### config.mk
export PLATFORM = ihp-sg13g2
export DESIGN_NAME = rxd
export DESIGN_NICKNAME = d
export VERILOG_FILES = /design/src/rtl/rxd.sv
export SDC_FILE = /design/constraint.sdc
export NUM_CORES = 1
export LEC_CHECK = 0
export BUFFER_PORTS_ARGS = -buffer_cell sg13g2_buf_2
export CAP_MARGIN = 5
export CORE_UTILIZATION = 53
export CTS_CLUSTER_SIZE = 8
export DETAILED_ROUTE_END_ITERATION = 16
export MAX_ROUTING_LAYER = Metal4
export PLACE_DENSITY = 0.77
export RECOVER_POWER = 50
export REMOVE_ABC_BUFFERS = 1
export SLEW_MARGIN = 20
export SYNTH_ARGS = -nofsm -noshare
export SYNTH_HDL_FRONTEND = slang
export SYNTH_SLANG_ARGS = --single-unit
export TNS_END_PERCENT = 100
### constraint.sdc
create_clock -name clk -period 1.25 [get_ports clk]
set_clock_uncertainty 0.1 [all_clocks]
set_input_delay 0 -clock clk [delete_from_list [all_inputs] [get_ports clk]]
set_output_delay 0 -clock clk [all_outputs]
set_load 0.03 [all_outputs]
### src/rtl/rxd.sv
// UART receiver: synchronises uart_rx, finds the start edge, samples each bit
// mid-bit from an internal baud counter and reports word, parity and framing status.
module rxd #(
  parameter int    CLK_FREQUENCE = 50_000_000,
  parameter int    BPS           = 9600,
  parameter string PARITY_BIT    = "NONE",
  parameter int    FRAME_WD      = 8
) (
  input  logic                clk,
  input  logic                rst_n,
  input  logic                uart_rx,
  output logic [FRAME_WD-1:0] rx_data,
  output logic                rx_done,
  output logic                parity_err,
  output logic                frame_err,
  output logic                rx_busy
);

  localparam int N     = CLK_FREQUENCE / BPS;
  localparam int HALF  = N / 2;
  localparam int CNT_W = $clog2(N);
  localparam int BIT_W = $clog2(FRAME_WD);

  localparam bit P_NONE = (PARITY_BIT == "NONE");
  localparam bit P_EVEN = (PARITY_BIT == "EVEN");
  localparam bit P_ODD  = (PARITY_BIT == "ODD");

  localparam logic [CNT_W-1:0] CNT_LAST = CNT_W'(N - 1);
  localparam logic [CNT_W-1:0] CNT_MID  = CNT_W'(HALF - 1);
  localparam logic [BIT_W-1:0] BIT_LAST = BIT_W'(FRAME_WD - 1);

  typedef enum logic [2:0] {
    S_IDLE,
    S_START,
    S_DATA,
    S_PARITY,
    S_STOP,
    S_DONE
  } state_t;

  logic                r_s1;
  logic                r_s2;
  logic                r_s3;
  state_t              r_state;
  logic [CNT_W-1:0]    r_cnt;
  logic [BIT_W-1:0]    r_bit_cnt;
  logic [FRAME_WD-1:0] r_shift;
  logic                r_p;
  logic                r_stop;

  logic w_start_det;
  logic w_cnt_last;

  assign w_start_det = r_s3 & ~r_s2;
  assign w_cnt_last  = (r_cnt == CNT_LAST);

  // Two-flop synchroniser plus one delay flop for falling-edge detection; idle line is high.
  always_ff @(posedge clk or negedge rst_n) begin
    if (!rst_n) begin
      r_s1 <= 1'b1;
      r_s2 <= 1'b1;
      r_s3 <= 1'b1;
    end else begin
      r_s1 <= uart_rx;
      r_s2 <= r_s1;
      r_s3 <= r_s2;
    end
  end

  always_ff @(posedge clk or negedge rst_n) begin
    if (!rst_n) begin
      r_state    <= S_IDLE;
      r_cnt      <= '0;
      r_bit_cnt  <= '0;
      r_shift    <= '0;
      r_p        <= 1'b0;
      r_stop     <= 1'b0;
      rx_data    <= '0;
      rx_done    <= 1'b0;
      parity_err <= 1'b0;
      frame_err  <= 1'b0;
      rx_busy    <= 1'b0;
    end else begin
      rx_done <= 1'b0;
      case (r_state)
        S_IDLE: begin
          r_cnt <= '0;
          if (w_start_det) begin
            r_state <= S_START;
            rx_busy <= 1'b1;
          end
        end
        // Half-bit check of the start bit filters glitches shorter than HALF clocks.
        S_START: begin
          if (r_cnt == CNT_MID) begin
            r_cnt <= '0;
            if (!r_s2) begin
              r_state <= S_DATA;
            end else begin
              r_state <= S_IDLE;
              rx_busy <= 1'b0;
            end
          end else begin
            r_cnt <= r_cnt + CNT_W'(1);
          end
        end
        S_DATA: begin
          if (w_cnt_last) begin
            r_cnt              <= '0;
            r_shift[r_bit_cnt] <= r_s2;
            if (r_bit_cnt == BIT_LAST) begin
              r_bit_cnt <= '0;
              r_state   <= S_PARITY;
            end else begin
              r_bit_cnt <= r_bit_cnt + BIT_W'(1);
            end
          end else begin
            r_cnt <= r_cnt + CNT_W'(1);
          end
        end
        S_PARITY: begin
          if (w_cnt_last) begin
            r_cnt   <= '0;
            r_p     <= r_s2;
            r_state <= S_STOP;
          end else begin
            r_cnt <= r_cnt + CNT_W'(1);
          end
        end
        // Leaving mid-stop-bit lets IDLE catch a back-to-back start edge.
        S_STOP: begin
          if (w_cnt_last) begin
            r_cnt   <= '0;
            r_stop  <= r_s2;
            r_state <= S_DONE;
          end else begin
            r_cnt <= r_cnt + CNT_W'(1);
          end
        end
        S_DONE: begin
          rx_done <= 1'b1;
          rx_data <= r_shift;
          if (P_NONE) begin
            frame_err <= ~r_stop | ~r_p;
          end else begin
            frame_err <= ~r_stop;
          end
          if (P_EVEN) begin
            parity_err <= (r_p != (^r_shift));
          end else if (P_ODD) begin
            parity_err <= (r_p != (~^r_shift));
          end else begin
            parity_err <= 1'b0;
          end
          r_cnt   <= '0;
          r_state <= S_IDLE;
          rx_busy <= 1'b0;
        end
        default: begin
          r_cnt   <= '0;
          r_state <= S_IDLE;
          rx_busy <= 1'b0;
        end
      endcase
    end
  end

endmodule

### ihp-sg13g2_excerpts/config.mk
# From ihp-sg13g2/config.mk (excerpt)
# The design's config.mk overrides what is set with ?=.
export DONT_USE_CELLS += \
sg13g2_lgcp_1 \
sg13g2_sighold \
sg13g2_slgcp_1 \
sg13g2_dfrbp_2
export IO_PLACER_V ?= Metal2
export IO_PLACER_H ?= Metal3
export MIN_ROUTING_LAYER    ?= Metal2
export MAX_ROUTING_LAYER    ?= Metal5
### ihp-sg13g2_excerpts/tech.lef
# From ihp-sg13g2/lef/sg13g2_tech.lef (excerpt)
LAYER Metal1
  TYPE ROUTING ;
  DIRECTION HORIZONTAL ;
  PITCH 0.42 ;
  WIDTH 0.16 ;
END Metal1
LAYER Metal2
  TYPE ROUTING ;
  DIRECTION VERTICAL ;
  PITCH 0.48 ;
  WIDTH 0.20 ;
END Metal2
LAYER Metal3
  TYPE ROUTING ;
  DIRECTION HORIZONTAL ;
  PITCH 0.42 ;
  WIDTH 0.20 ;
END Metal3
LAYER Metal4
  TYPE ROUTING ;
  DIRECTION VERTICAL ;
  PITCH 0.48 ;
  WIDTH 0.20 ;
END Metal4
LAYER Metal5
  TYPE ROUTING ;
  DIRECTION HORIZONTAL ;
  PITCH 0.42 ;
  WIDTH 0.20 ;
END Metal5
# From ihp-sg13g2/lef/sg13g2_stdcell.lef (excerpt)
SITE CoreSite
  CLASS CORE ;
  SIZE 0.48 BY 3.78 ;
END CoreSite
### ihp-sg13g2_excerpts/setRC.tcl
# From ihp-sg13g2/setRC.tcl (excerpt)
# kohm/um and pF/um, for estimates until the routed wires are extracted.
set_layer_rc -layer Metal2 -resistance 2.53519E-03 -capacitance 1.69121E-04
set_layer_rc -layer Metal3 -resistance 1.54329E-03 -capacitance 1.82832E-04
set_layer_rc -layer Metal4 -resistance 6.31424E-04 -capacitance 1.66454E-04
set_layer_rc -layer Metal5 -resistance 6.84051E-04 -capacitance 8.57431E-05
set_wire_rc -signal -resistance 2.07259E-03 -capacitance 1.73072E-04
set_wire_rc -clock -resistance 2.48603E-03 -capacitance 1.44812E-04
### ihp-sg13g2_excerpts/cells.lib
/* An excerpt, not the whole library; the values are those that the flow read. Cells: for some kinds
   of gate, the type with the most instances after synthesis (run 1). It also covers part of the
   worst setup path after synthesis (run 1). Some of that path's arcs have their delay table, in
   full. Other cells, attributes and tables are omitted. */
/* ihp-sg13g2/lib/sg13g2_stdcell_typ_1p20V_25C.lib */
library (sg13g2_stdcell_typ_1p20V_25C) {
  delay_model : table_lookup;
  capacitive_load_unit (1,pf);
  leakage_power_unit : "1pW";
  time_unit : "1ns";
  voltage_unit : "1V";
  input_threshold_pct_fall : 50;
  input_threshold_pct_rise : 50;
  nom_temperature : 25;
  nom_voltage : 1.2;
  output_threshold_pct_fall : 50;
  output_threshold_pct_rise : 50;
  slew_lower_threshold_pct_fall : 20;
  slew_lower_threshold_pct_rise : 20;
  slew_upper_threshold_pct_fall : 80;
  slew_upper_threshold_pct_rise : 80;
  operating_conditions (sg13g2_stdcell_typ_1p20V_25C) {
    process : 1;
    temperature : 25;
    voltage : 1.2;
  }
  lu_table_template (TIMING_DELAY_7x7ds1) {
    variable_1 : input_net_transition;
    variable_2 : total_output_net_capacitance;
  }
  cell (sg13g2_dfrbpq_1) {
    area : 48.9888;
    cell_leakage_power : 510.516;
    pin (Q) {
      direction : "output";
      function : "IQ";
      max_capacitance : 0.3;
      timing () {
        related_pin : "CLK";
        timing_sense : non_unate;
        timing_type : rising_edge;
        cell_rise (TIMING_DELAY_7x7ds1) {
          index_1 ("0.0186, 0.0966, 0.174, 0.3294, 0.6408, 1.263, 2.5074");
          index_2 ("0.001, 0.0234, 0.039, 0.0648, 0.108, 0.18, 0.3");
          values ( \
            "0.156312, 0.221556, 0.264872, 0.336742, 0.456284, 0.655461, 0.98727", \
            "0.193883, 0.259702, 0.303134, 0.374646, 0.494267, 0.693571, 1.02603", \
            "0.219552, 0.28525, 0.328671, 0.400172, 0.519756, 0.718981, 1.05283", \
            "0.258003, 0.323679, 0.367198, 0.438686, 0.558207, 0.75734, 1.0894", \
            "0.313349, 0.378983, 0.422406, 0.494019, 0.613563, 0.812697, 1.14462", \
            "0.389671, 0.455303, 0.498808, 0.570266, 0.689911, 0.889149, 1.22102", \
            "0.492522, 0.55849, 0.601935, 0.673454, 0.793027, 0.992345, 1.32417" \
          );
        }
      }
    }
    pin (CLK) {
      direction : "input";
      capacitance : 0.00276968;
      rise_capacitance : 0.00296935;
      fall_capacitance : 0.00253673;
    }
    pin (D) {
      direction : "input";
      capacitance : 0.00141962;
      rise_capacitance : 0.00140953;
      fall_capacitance : 0.00142972;
    }
    pin (RESET_B) {
      direction : "input";
      capacitance : 0.00508666;
      rise_capacitance : 0.00509659;
      fall_capacitance : 0.00507838;
    }
    ff (IQ,IQN) {
      clear : "RESET_B'";
      clocked_on : "CLK";
      next_state : "D";
    }
  }
  cell (sg13g2_mux2_1) {
    area : 18.144;
    cell_leakage_power : 246.339;
    pin (X) {
      direction : "output";
      function : "(!S*A0)+(S*A1)";
      max_capacitance : 0.3;
    }
    pin (A0) {
      direction : "input";
      capacitance : 0.00278055;
      rise_capacitance : 0.00282301;
      fall_capacitance : 0.00273808;
    }
    pin (A1) {
      direction : "input";
      capacitance : 0.00288461;
      rise_capacitance : 0.0029269;
      fall_capacitance : 0.00284232;
    }
    pin (S) {
      direction : "input";
      capacitance : 0.00505031;
      rise_capacitance : 0.00509659;
      fall_capacitance : 0.00500403;
    }
  }
  cell (sg13g2_nand2_1) {
    area : 7.2576;
    cell_leakage_power : 81.2456;
    pin (Y) {
      direction : "output";
      function : "!(A*B)";
      max_capacitance : 0.3;
    }
    pin (A) {
      direction : "input";
      capacitance : 0.00288593;
      rise_capacitance : 0.00292764;
      fall_capacitance : 0.00284422;
    }
    pin (B) {
      direction : "input";
      capacitance : 0.00297812;
      rise_capacitance : 0.00309603;
      fall_capacitance : 0.0028602;
    }
  }
  cell (sg13g2_nor2_1) {
    area : 7.2576;
    cell_leakage_power : 82.9235;
    pin (Y) {
      direction : "output";
      function : "!(A+B)";
      max_capacitance : 0.3;
    }
    pin (A) {
      direction : "input";
      capacitance : 0.00304068;
      rise_capacitance : 0.00301218;
      fall_capacitance : 0.00306918;
    }
    pin (B) {
      direction : "input";
      capacitance : 0.00291906;
      rise_capacitance : 0.00299277;
      fall_capacitance : 0.00284534;
    }
  }
  cell (sg13g2_nor4_2) {
    area : 21.7728;
    pin (Y) {
      direction : "output";
      function : "!(A+B+C+D)";
      max_capacitance : 0.6;
      timing () {
        related_pin : "B";
        timing_sense : negative_unate;
        timing_type : combinational;
        cell_rise (TIMING_DELAY_7x7ds1) {
          index_1 ("0.0186, 0.0966, 0.174, 0.3294, 0.6408, 1.263, 2.5074");
          index_2 ("0.001, 0.0468, 0.078, 0.1296, 0.216, 0.36, 0.6");
          values ( \
            "0.106402, 0.381209, 0.565723, 0.870422, 1.38039, 2.23012, 3.64633", \
            "0.131772, 0.407908, 0.592791, 0.898184, 1.40872, 2.25888, 3.6756", \
            "0.148284, 0.429142, 0.614416, 0.91995, 1.43094, 2.28123, 3.69725", \
            "0.171035, 0.469407, 0.655678, 0.961455, 1.47611, 2.32276, 3.73989", \
            "0.198486, 0.541047, 0.735455, 1.04524, 1.55715, 2.40812, 3.82583", \
            "0.229612, 0.652975, 0.869757, 1.19948, 1.724, 2.5772, 3.99471", \
            "0.283305, 0.82364, 1.08197, 1.45514, 2.02385, 2.90841, 4.33699" \
          );
        }
      }
    }
    pin (A) {
      direction : "input";
      capacitance : 0.00575888;
      rise_capacitance : 0.00569235;
      fall_capacitance : 0.0058254;
    }
    pin (B) {
      direction : "input";
      capacitance : 0.00571716;
      rise_capacitance : 0.00569981;
      fall_capacitance : 0.0057345;
    }
    pin (C) {
      direction : "input";
      capacitance : 0.00567206;
      rise_capacitance : 0.00570015;
      fall_capacitance : 0.00564397;
    }
    pin (D) {
      direction : "input";
      capacitance : 0.00553397;
      rise_capacitance : 0.00571868;
      fall_capacitance : 0.00534926;
    }
  }
}
The excerpt's cells in the synthesized netlist (run 1)
- instances and area (library cell ; number ; area of all instances (sq um)):
    dfrbpq_1 ; 43 ; 2106.5
    nor2_1 ; 23 ; 166.9
    mux2_1 ; 18 ; 326.6
    nand2_1 ; 11 ; 79.8
    nor4_2 ; 5 ; 108.9
    types not in the excerpt (22) ; 80 ; 845.5
    all cells ; 180 ; 3634.2

Cell delays on the worst setup path before layout (run 1)
Ideal clock, no wire load.
- path type: register to register
- clock arrival at the launching flip-flop: 0.0000 ns
- arcs (library cell ; timing arc ; edges ; slew at the input (ns) ; load capacitance (pF) ; cell delay (ns) ; output arrival (ns)):
    dfrbpq_1 ; CLK->Q ; rise->rise ; 0.0000 ; 0.0230 ; 0.2114 ; 0.2114
    nand3_1 ; A->Y ; rise->fall ; 0.1017 ; 0.0139 ; 0.1562 ; 0.3676
    nor4_2 ; C->Y ; fall->rise ; 0.1443 ; 0.0031 ; 0.1382 ; 0.5058
    nand4_1 ; C->Y ; rise->fall ; 0.1011 ; 0.0036 ; 0.1266 ; 0.6324
    buf_4 ; A->X ; fall->fall ; 0.0848 ; 0.0466 ; 0.1262 ; 0.7587
    nor4_2 ; B->Y ; fall->rise ; 0.0511 ; 0.0051 ; 0.1416 ; 0.9002
    mux2_1 ; S->X ; rise->fall ; 0.1180 ; 0.0014 ; 0.1791 ; 1.0794
- arrival time: 1.0794 ns
- required time: 1.0277 ns
- setup slack: -0.0517 ns

==> results of run 1 <==
[path summary, 6_finish.rpt]
check,start,endpoint,slack [ns],cells after the start
worst max register to register,r_cnt[4],r_shift[0],-0.06,6
worst min register to register,r_s1,r_s2,0.1,0
max in group asynchronous,rst_n,rx_data[0],0.79,2
worst min-delay path,r_s1,r_s2,0.1,0
worst max-delay path,r_cnt[4],r_shift[0],-0.06,6
min in group asynchronous,rst_n,r_bit_cnt[2],0.11,2
[final cells by class]
| type | count | area (sq um) | area share |
|---|---|---|---|
| sequential | 43 | 2110 | 0.495 |
| multi-input combinational | 121 | 1460 | 0.342 |
| timing repair buffer | 55 | 481 | 0.113 |
| clock buffer | 9 | 131 | 0.0307 |
| inverter | 9 | 49.0 | 0.0115 |
| clock inverter | 5 | 27.2 | 0.00639 |
| tie | 1 | 7.26 | 0.00171 |
[power by group through the flow]
stage	Clock (mW)	Combinational (mW)	Sequential, mW
after floorplan	0	0.102	2.02
after global placement	0	0.177	2.01
after detailed placement	0	0.186	2.01
after CTS	0.592	0.191	1.99
after global routing	0.641	0.223	1.99
final	0.574	0.197	1.99
[routing by layer]
layer	vias up	GRT usage	part of all wire
Metal5	-	-	0
Metal4	0	0.00172	0.034
Metal3	33	0.0859	0.42
Metal2	640	0.158	0.54
Metal1	771	-	-
[cells by family after synthesis]
family                 after synthesis  share of synthesized area
AND/OR/NAND/NOR                     73                      0.194
buffers and inverters               15                     0.0339
XOR/XNOR                            15                     0.0599
flip-flops                          43                      0.580
multiplexers                        18                     0.0899
AO/OA/AOI/OAI                       15                     0.0409
other                                1                    0.00200
[registers in the layout, summed over array words and instances (netlist names), 3 cells and up]
name and cells:
rx_data 8, r_state 3, r_cnt 13, r_shift 8, r_bit_cnt 3
[what timing repair did]
item / CTS / global route
endpoints found under the setup margin: 22 / 23
gates resized for setup: 9 / 7
hold buffers: 1 / 0
setup buffers: 5 / 6
pin swaps: 11 / 14
endpoints found under the hold margin: 1 / 0
[cell usage after synthesis (all sizes together)]
cell / number / area (sq um)
mux2: 18 / 327
nand2: 11 / 79.8
nor2: 24 / 178
xnor2: 8 / 116
dfrbpq: 43 / 2110
or3: 1 / 12.7
or2: 1 / 9.07
inv: 9 / 49.0
tielo: 1 / 7.26
o21ai: 5 / 45.4
nand3: 5 / 45.4
a21oi: 8 / 78.0
nor4: 5 / 109
xor2: 7 / 102
and2: 2 / 18.1
nand2b: 4 / 36.3
nand3b: 2 / 25.4
buf: 6 / 74.4
a21o: 2 / 25.4
nor3: 9 / 96.2
nand4: 7 / 76.2
nor2b: 2 / 18.1
==> run summary, run 1 <==
outcome -> complete, but fails checks
failing checks -> negative setup slack
Max-slew headroom -> 0.908
Syn Area/Cell -> 20.2 sq um
routed length on Metal2 -> 3050 um
Finished Core Util -> 0.653
Cell Pwr Density -> 649 nW/um^2
Die Y -> 118 um
Tightest Pin Transition -> 0.230 ns
CTS Sinks -> 43
Routed Antenna Nets -> 0
Flop pwr share -> 0.721
vias in the first global route -> 1,446
Final Critical Period -> 1.31 ns
# IOs -> 15
Clock Power Share -> 0.208
switching power -> 456 uW
# fillers -> 321
Die X -> 118 um
Metal4 routed WL -> 192 um
placed wire-length estimate -> 4300 um
drc violations -> 0
flops & latches, synth -> 43
Sw Share -> 0.165
CP Capture Type -> flip-flop
Tcrit/Tclk final -> 1.05
leakage power -> 164 nW
1st-iter DRT viols -> 77
Clk Latency, worst-skew pair -> 0.23 ns
pins over their fanout limit -> 0
setup tns final -> -0.420 ns
number of max-cap violations -> 0
Final Hold Vio Count -> 0
post-synthesis cell type count -> 27
dpl cells -> 220
num rows -> 21
DR WL/cell -> 23.1 um
first-pass GRT wire length -> 8920 um
PnR worst setup slack -> -0.0613 ns
first-pass detailed-route iteration total -> 4
via count -> 1,444
Max clock buf depth -> 2
commonest non-fill, non-tap cell in the layout -> dfrbpq_1
Nets -> 243
Syn Inst Count -> 180
Int Pwr -> 2.31 mW
CP max FO -> 8
Fmax -> 763 MHz
cell chain of the critical path -> nand3_1 > nor4_2 > nand4_1 > buf_4 > nor4_2 > mux2_1
Root Driver -> buf_4
Overall Power -> 2.76 mW
sequential area share after synthesis -> 0.580
antenna violations before repair -> 0
HP Class -> reg -> reg
Final GP Congestion -> 0.575
Area Growth Syn to Fin -> 17.1%
Final Hold Slack -> 0.0996 ns
pre-CTS setup slack -> -0.145 ns
port bufs -> 13
Routed WL -> 5610 um
Core ar. -> 6520 sq um
Pins Over Slew Limit -> 0
Arr. time, crit path -> 1.32 ns
RSZ-0062 raised after global routing -> yes
die area -> 13,900 sq um
CTS tree -> done
Slowest-stage cell, CP -> dfrbpq_1
crit path kind -> reg -> reg
Ys Warns -> 1
final setup fails -> 11
share of cells above drive strength 1 -> 0.189
pin count of the biggest net entering global routing -> 9
htree depth -> 3
post-route cell area -> 4260 sq um
Finished Layout Cells -> 243
initial core utilization -> 0.558
Comb pwr share -> 0.071
ANT cells -> 0
Max stage delay on crit path -> 0.20 ns
CTS Buf Count -> 9
most frequent cells in the layout -> 43 x dfrbpq_1, 36 x buf_1, 20 x nor2_1, 18 x mux2_1
Detail Route Metal3 WL -> 2370 um
Data required, critical path -> 1.26 ns
Buf/Inv on CP -> 1
mapped cell area -> 3630 sq um
gr ovfl total -> 0
clock-pin slew on the worst setup and hold paths -> 0.05 ns
vias per inst -> 5.94
VDD IR max -> 5.55 mV
GRT Total Usage -> 0.0823
critical path's top delay family -> simple AND/OR/NAND/NOR gates
most used cell, CP -> nor4_2
dpl cell area -> 3920 sq um
TAP cells -> 0
Worst Setup Start Kind -> flip-flop
Note: power is estimated with default switching activity, not from simulation.
==> inputs of run 2 (changes only) <==
--- a/config.mk
+++ b/config.mk
@@ -10,10 +10,12 @@
 export CORE_UTILIZATION = 53
 export CTS_CLUSTER_SIZE = 8
 export DETAILED_ROUTE_END_ITERATION = 16
+export GPL_TIMING_DRIVEN = 0
 export MAX_ROUTING_LAYER = Metal4
 export PLACE_DENSITY = 0.77
 export RECOVER_POWER = 50
 export REMOVE_ABC_BUFFERS = 1
+export SKIP_CTS_REPAIR_TIMING = 1
 export SLEW_MARGIN = 20
 export SYNTH_ARGS = -nofsm -noshare
 export SYNTH_HDL_FRONTEND = slang
==> run 2 against run 1 <==
The flow still finishes with violations (negative setup slack). Worst hold slack worse by 0.068 ns. Cell count decreased by 4.5%. Fmax fell by 7.8%. Global-route usage down 0.51 points. Non-clock buffer count shrank 11. Flip-flop and latch count unchanged. Clock power rose by 0.7%.
==> run summary, run 2 (synthesized netlist as in run 1, its figures left out) <==
outcome -> complete, but fails checks
failing checks -> negative setup slack
Tightest Pin Transition -> 0.236 ns
GRT Total Usage -> 0.0772
htree depth -> 3
switching power -> 461 uW
first-pass detailed-route iteration total -> 4
Regs by FF count -> r_cnt (13), r_shift (8), rx_data (8)
Crit. Startpoint -> r_cnt[2]
Clk Latency, worst-skew pair -> 0.23 ns
via count -> 1,413
Slowest-stage cell, CP -> dfrbpq_2
leakage power -> 171 nW
1st-iter DRT viols -> 153
commonest non-fill, non-tap cell in the layout -> dfrbpq_1
Final GP Congestion -> 0.573
crit path kind -> reg -> reg
Sw Share -> 0.166
drc violations -> 0
pin count of the biggest net entering global routing -> 9
most frequent cells in the layout -> 40 x dfrbpq_1, 23 x buf_1, 19 x nor2_1, 18 x mux2_1, 16 x buf_2
Routed WL -> 5440 um
first-pass GRT wire length -> 8480 um
most used cell, CP -> nor4_2
setup tns final -> -1.71 ns
final setup fails -> 17
Area Growth Syn to Fin -> 15.3%
Nets -> 232
CP max FO -> 7
Final Hold Slack -> 0.0316 ns
initial core utilization -> 0.558
port bufs -> 13
antenna violations before repair -> 0
clock-pin slew on the worst setup and hold paths -> 0.05 ns
vias per inst -> 6.09
number of max-cap violations -> 0
Max stage delay on crit path -> 0.22 ns
Root Driver -> buf_4
TAP cells -> 0
WP depth -> 7
pins over their fanout limit -> 0
Final Hold Vio Count -> 0
dpl cells -> 201
largest register by flop count -> r_cnt
dpl cell area -> 3780 sq um
Die Y -> 118 um
die area -> 13,900 sq um
vias in the first global route -> 1,440
gr ovfl total -> 0
Finished Layout Cells -> 232
Clock Power Share -> 0.208
Pins Over Slew Limit -> 0
Buf/Inv on CP -> 2
Flop pwr share -> 0.723
Routed Antenna Nets -> 0
Int Pwr -> 2.31 mW
CTS Buf Count -> 9
Cell Pwr Density -> 662 nW/um^2
post-route cell area -> 4190 sq um
RSZ-0062 raised after global routing -> yes
Worst Setup Start Kind -> flip-flop
placed wire-length estimate -> 3840 um
PnR worst setup slack -> -0.173 ns
Comb pwr share -> 0.069
VDD IR max -> 4.87 mV
DR WL/cell -> 23.5 um
Die X -> 118 um
num rows -> 21
CTS tree -> done
worst r2r path cells -> 7
Max clock buf depth -> 2
Core ar. -> 6520 sq um
Tcrit/Tclk final -> 1.14
cell chain of the critical path -> nand3_1 > nor4_2 > nand4_1 > buf_2 > buf_8 > nor4_2 > mux2_1
critical path's top delay family -> simple AND/OR/NAND/NOR gates
ANT cells -> 0
Final Critical Period -> 1.42 ns
Max-slew headroom -> 0.906
share of cells above drive strength 1 -> 0.220
CP Capture Type -> flip-flop
HP Class -> in -> async
Worst R2R Start -> r_cnt[2]
Arr. time, crit path -> 1.44 ns
# IOs -> 15
Largest register FFs -> 13
CTS Sinks -> 43
Fmax -> 703 MHz
Data required, critical path -> 1.26 ns
run 2: cell types whose count changed in the layout (fill, tap and decap cells not counted), sizes merged:
cell	previous run	this run
buf	63	52
run 2: final cells by class:
class,instances,area [sq um]
tie,1,7.26
clock buffer,9,131
timing repair buffer,44,414
fill,299,2330
clock inverter,5,27.2
multi-input combinational,121,1450
inverter,9,49.0
sequential,43,2110
run 2: worst reg2reg max path: cells and delay by family, from the launching register on:
kind	cells	stage delay, ns
and+or+nand+nor	4	0.54
buffers and inverters	2	0.26
muxes	1	0.19
DFF	1	0.22
run 2: worst paths after layout:
| kind | endpoint | slack (ns) |
|---|---|---|
| setup / recovery | r_shift[0] | -0.17 |
| hold / removal | rx_data[4] | 0.03 |
| setup reg to reg | r_shift[0] | -0.17 |
| hold reg to reg | r_s2 | 0.10 |
| max in group asynchronous | frame_err | 0.43 |
| min in group clk | r_s2 | 0.10 |
run 2: per-layer routing:
metal	part of all wire	wire, um	global-route usage	vias up
Metal1	-	-	-	743
Metal3	0.42	2300	0.0846	34
Metal4	0.033	182	0.00103	0
Metal5	0	0	-	-
Metal2	0.54	2960	0.143	636
run 2: power groups by stage:
| stage | logic [mW] | registers [mW] | clock network (mW) |
|---|---|---|---|
| 5_1_grt | 0.213 | 2.01 | 0.650 |
| 4_1_cts | 0.146 | 2.01 | 0.592 |
| 2_1_floorplan | 0.102 | 2.02 | 0 |
| 6_report | 0.190 | 2.01 | 0.578 |
| 3_3_place_gp | 0.132 | 2.03 | 0 |
| 3_5_place_dp | 0.145 | 2.03 | 0 |
run 2: through the flow:
step                      utilization  total power, mW  setup slack (ns)
after floorplan                     -             2.12            -0.618
final                           0.643             2.78            -0.173
after global placement          0.564             2.16            -0.923
after detailed placement        0.580             2.18            -0.446
after CTS                       0.604             2.75            -0.471
after global routing            0.643             2.87            -0.289
==> inputs of run 3 (changes only) <==
--- a/config.mk
+++ b/config.mk
@@ -5,9 +5,11 @@
 export SDC_FILE = /design/constraint.sdc
 export NUM_CORES = 1
 export LEC_CHECK = 0
-export BUFFER_PORTS_ARGS = -buffer_cell sg13g2_buf_2
+export BUFFER_PORTS_ARGS = -buffer_cell sg13g2_buf_4
 export CAP_MARGIN = 5
+export CORE_ASPECT_RATIO = 0.6
 export CORE_UTILIZATION = 53
+export CTS_CLUSTER_DIAMETER = 60
 export CTS_CLUSTER_SIZE = 8
 export DETAILED_ROUTE_END_ITERATION = 16
 export GPL_TIMING_DRIVEN = 0
==> run 3 against run 2 <==
The run still ends with negative setup slack unresolved. Worst hold slack improved by 0.068 ns. First-iteration DRC count increased by 5.2%. Cell count is 3.4% higher. Design area rose by 2.8%. Clock-buffer cell count did not move. Register-to-register slack gained 0.07 ns. Critical path depth is the same. Clock power increased by 1%. Combinational power up 13%. Wire length increased by 17%. Sequential share of layout area is 1.3 points lower. Non-clock buffer count is 8 higher. Critical path type unchanged. Critical endpoint unchanged.
==> run summary, run 3 (synthesized netlist as in run 1, its figures left out) <==
cell chain of the critical path -> nand2b_1 > nor4_2 > nand4_1 > buf_4 > buf_8 > nor4_2 > mux2_1
Root Driver -> buf_4
crit path kind -> reg -> reg
Area Growth Syn to Fin -> 18.5%
antenna violations before repair -> 0
pins over their fanout limit -> 0
Clock Power Share -> 0.207
failing checks -> negative setup slack
vias per inst -> 6.33
Data required, critical path -> 1.25 ns
switching power -> 486 uW
Cell Pwr Density -> 654 nW/um^2
pin count of the biggest net entering global routing -> 9
Final Hold Vio Count -> 0
critical path's top delay family -> simple AND/OR/NAND/NOR gates
Flop pwr share -> 0.716
RSZ-0062 raised after global routing -> yes
Int Pwr -> 2.33 mW
Regs by FF count -> r_cnt (13), r_shift (8), rx_data (8)
Nets -> 240
CTS Buf Count -> 9
VDD IR max -> 3.94 mV
Die X -> 142 um
Max stage delay on crit path -> 0.22 ns
Die Y -> 99.1 um
ANT cells -> 0
Pins Over Slew Limit -> 0
largest register by flop count -> r_cnt
Clk Latency, worst-skew pair -> 0.22 ns
Routed Antenna Nets -> 0
Max-slew headroom -> 0.902
first-pass detailed-route iteration total -> 4
Slowest-stage cell, CP -> dfrbpq_1
Tightest Pin Transition -> 0.246 ns
HP Class -> in -> async
Fmax -> 740 MHz
gr ovfl total -> 0
DR WL/cell -> 26.5 um
outcome -> complete, but fails checks
Final Critical Period -> 1.35 ns
clock-pin slew on the worst setup and hold paths -> 0.05 ns
Core ar. -> 6440 sq um
R2R setup slack -> -0.10 ns
Largest register FFs -> 13
commonest non-fill, non-tap cell in the layout -> dfrbpq_1
Worst Setup Start Kind -> flip-flop
GRT Total Usage -> 0.0834
CTS tree -> done
dpl cell area -> 3840 sq um
Routed WL -> 6350 um
post-route cell area -> 4310 sq um
first-pass GRT wire length -> 9230 um
number of max-cap violations -> 0
vias in the first global route -> 1,433
Sw Share -> 0.172
htree depth -> 3
Final GP Congestion -> 0.571
Buf/Inv on CP -> 2
CP max FO -> 8
CTS Sinks -> 43
via count -> 1,520
port bufs -> 13
share of cells above drive strength 1 -> 0.208
PnR worst setup slack -> -0.100 ns
placed wire-length estimate -> 4270 um
die area -> 14,100 sq um
CP Capture Type -> flip-flop
Tcrit/Tclk final -> 1.08
num rows -> 16
Final Hold Slack -> 0.0999 ns
most frequent cells in the layout -> 37 x dfrbpq_1, 31 x buf_1, 24 x buf_4, 22 x nor2_1, 18 x mux2_1
most used cell, CP -> nor4_2
Arr. time, crit path -> 1.35 ns
# IOs -> 15
1st-iter DRT viols -> 161
leakage power -> 161 nW
drc violations -> 0
final setup fails -> 14
Comb pwr share -> 0.076
initial core utilization -> 0.564
Max clock buf depth -> 2
TAP cells -> 0
-- run 3: routing by layer --
metal	share of wire	wire, um	vias up	global-route usage
Metal1	-	-	761	-
Metal2	0.50	3200	701	0.146
Metal3	0.44	2820	58	0.0991
Metal4	0.052	331	0	0
Metal5	0	0	-	-
-- run 3: worst paths after layout --
check,start,to,cells past startpoint
worst min register to register,r_s1,r_s2,0
worst max register to register,r_cnt[10],r_shift[0],7
worst min-delay path,rst_n,r_state[1],2
worst max-delay path,r_cnt[10],r_shift[0],7
min in group clk,r_s1,r_s2,0
max in group asynchronous,rst_n,r_shift[0],4
-- run 3: power groups by stage --
stage,Clock (mW),Combinational (mW),Sequential [mW]
floorplan,0,0.102,2.02
detailed placement,0,0.151,2.04
global route,0.647,0.234,2.02
global placement,0,0.135,2.03
finish,0.584,0.215,2.02
CTS,0.590,0.152,2.01
-- run 3: stage by stage --
stage	setup TNS, ns	power [mW]	utilization	instances	setup slack, ns
after detailed placement	-6.54	2.19	0.595	199	-0.468
after floorplan	-10.96	2.12	-	174	-0.618
after CTS	-7.13	2.76	0.620	213	-0.483
after global placement	-17.44	2.16	0.582	187	-0.935
after global routing	-2.37	2.90	0.668	240	-0.178
final	-0.663	2.82	0.668	240	-0.100
-- run 3: worst reg2reg max path: cells and delay by family (launching register included) --
kind / cells / stage delay (ns)
mux: 1 / 0.19
flops: 1 / 0.22
simple gates: 4 / 0.51
buf+inv: 2 / 0.21
-- run 3: final cells by class --
class | instances | area (sq um)
flip-flops and latches | 43 | 2120
clock inverters | 5 | 27.2
fillers | 289 | 2140
repair buffers | 52 | 532
clock buffers | 9 | 131
inverters | 9 | 49.0
tie cells | 1 | 7.26
multi-input cells | 121 | 1440
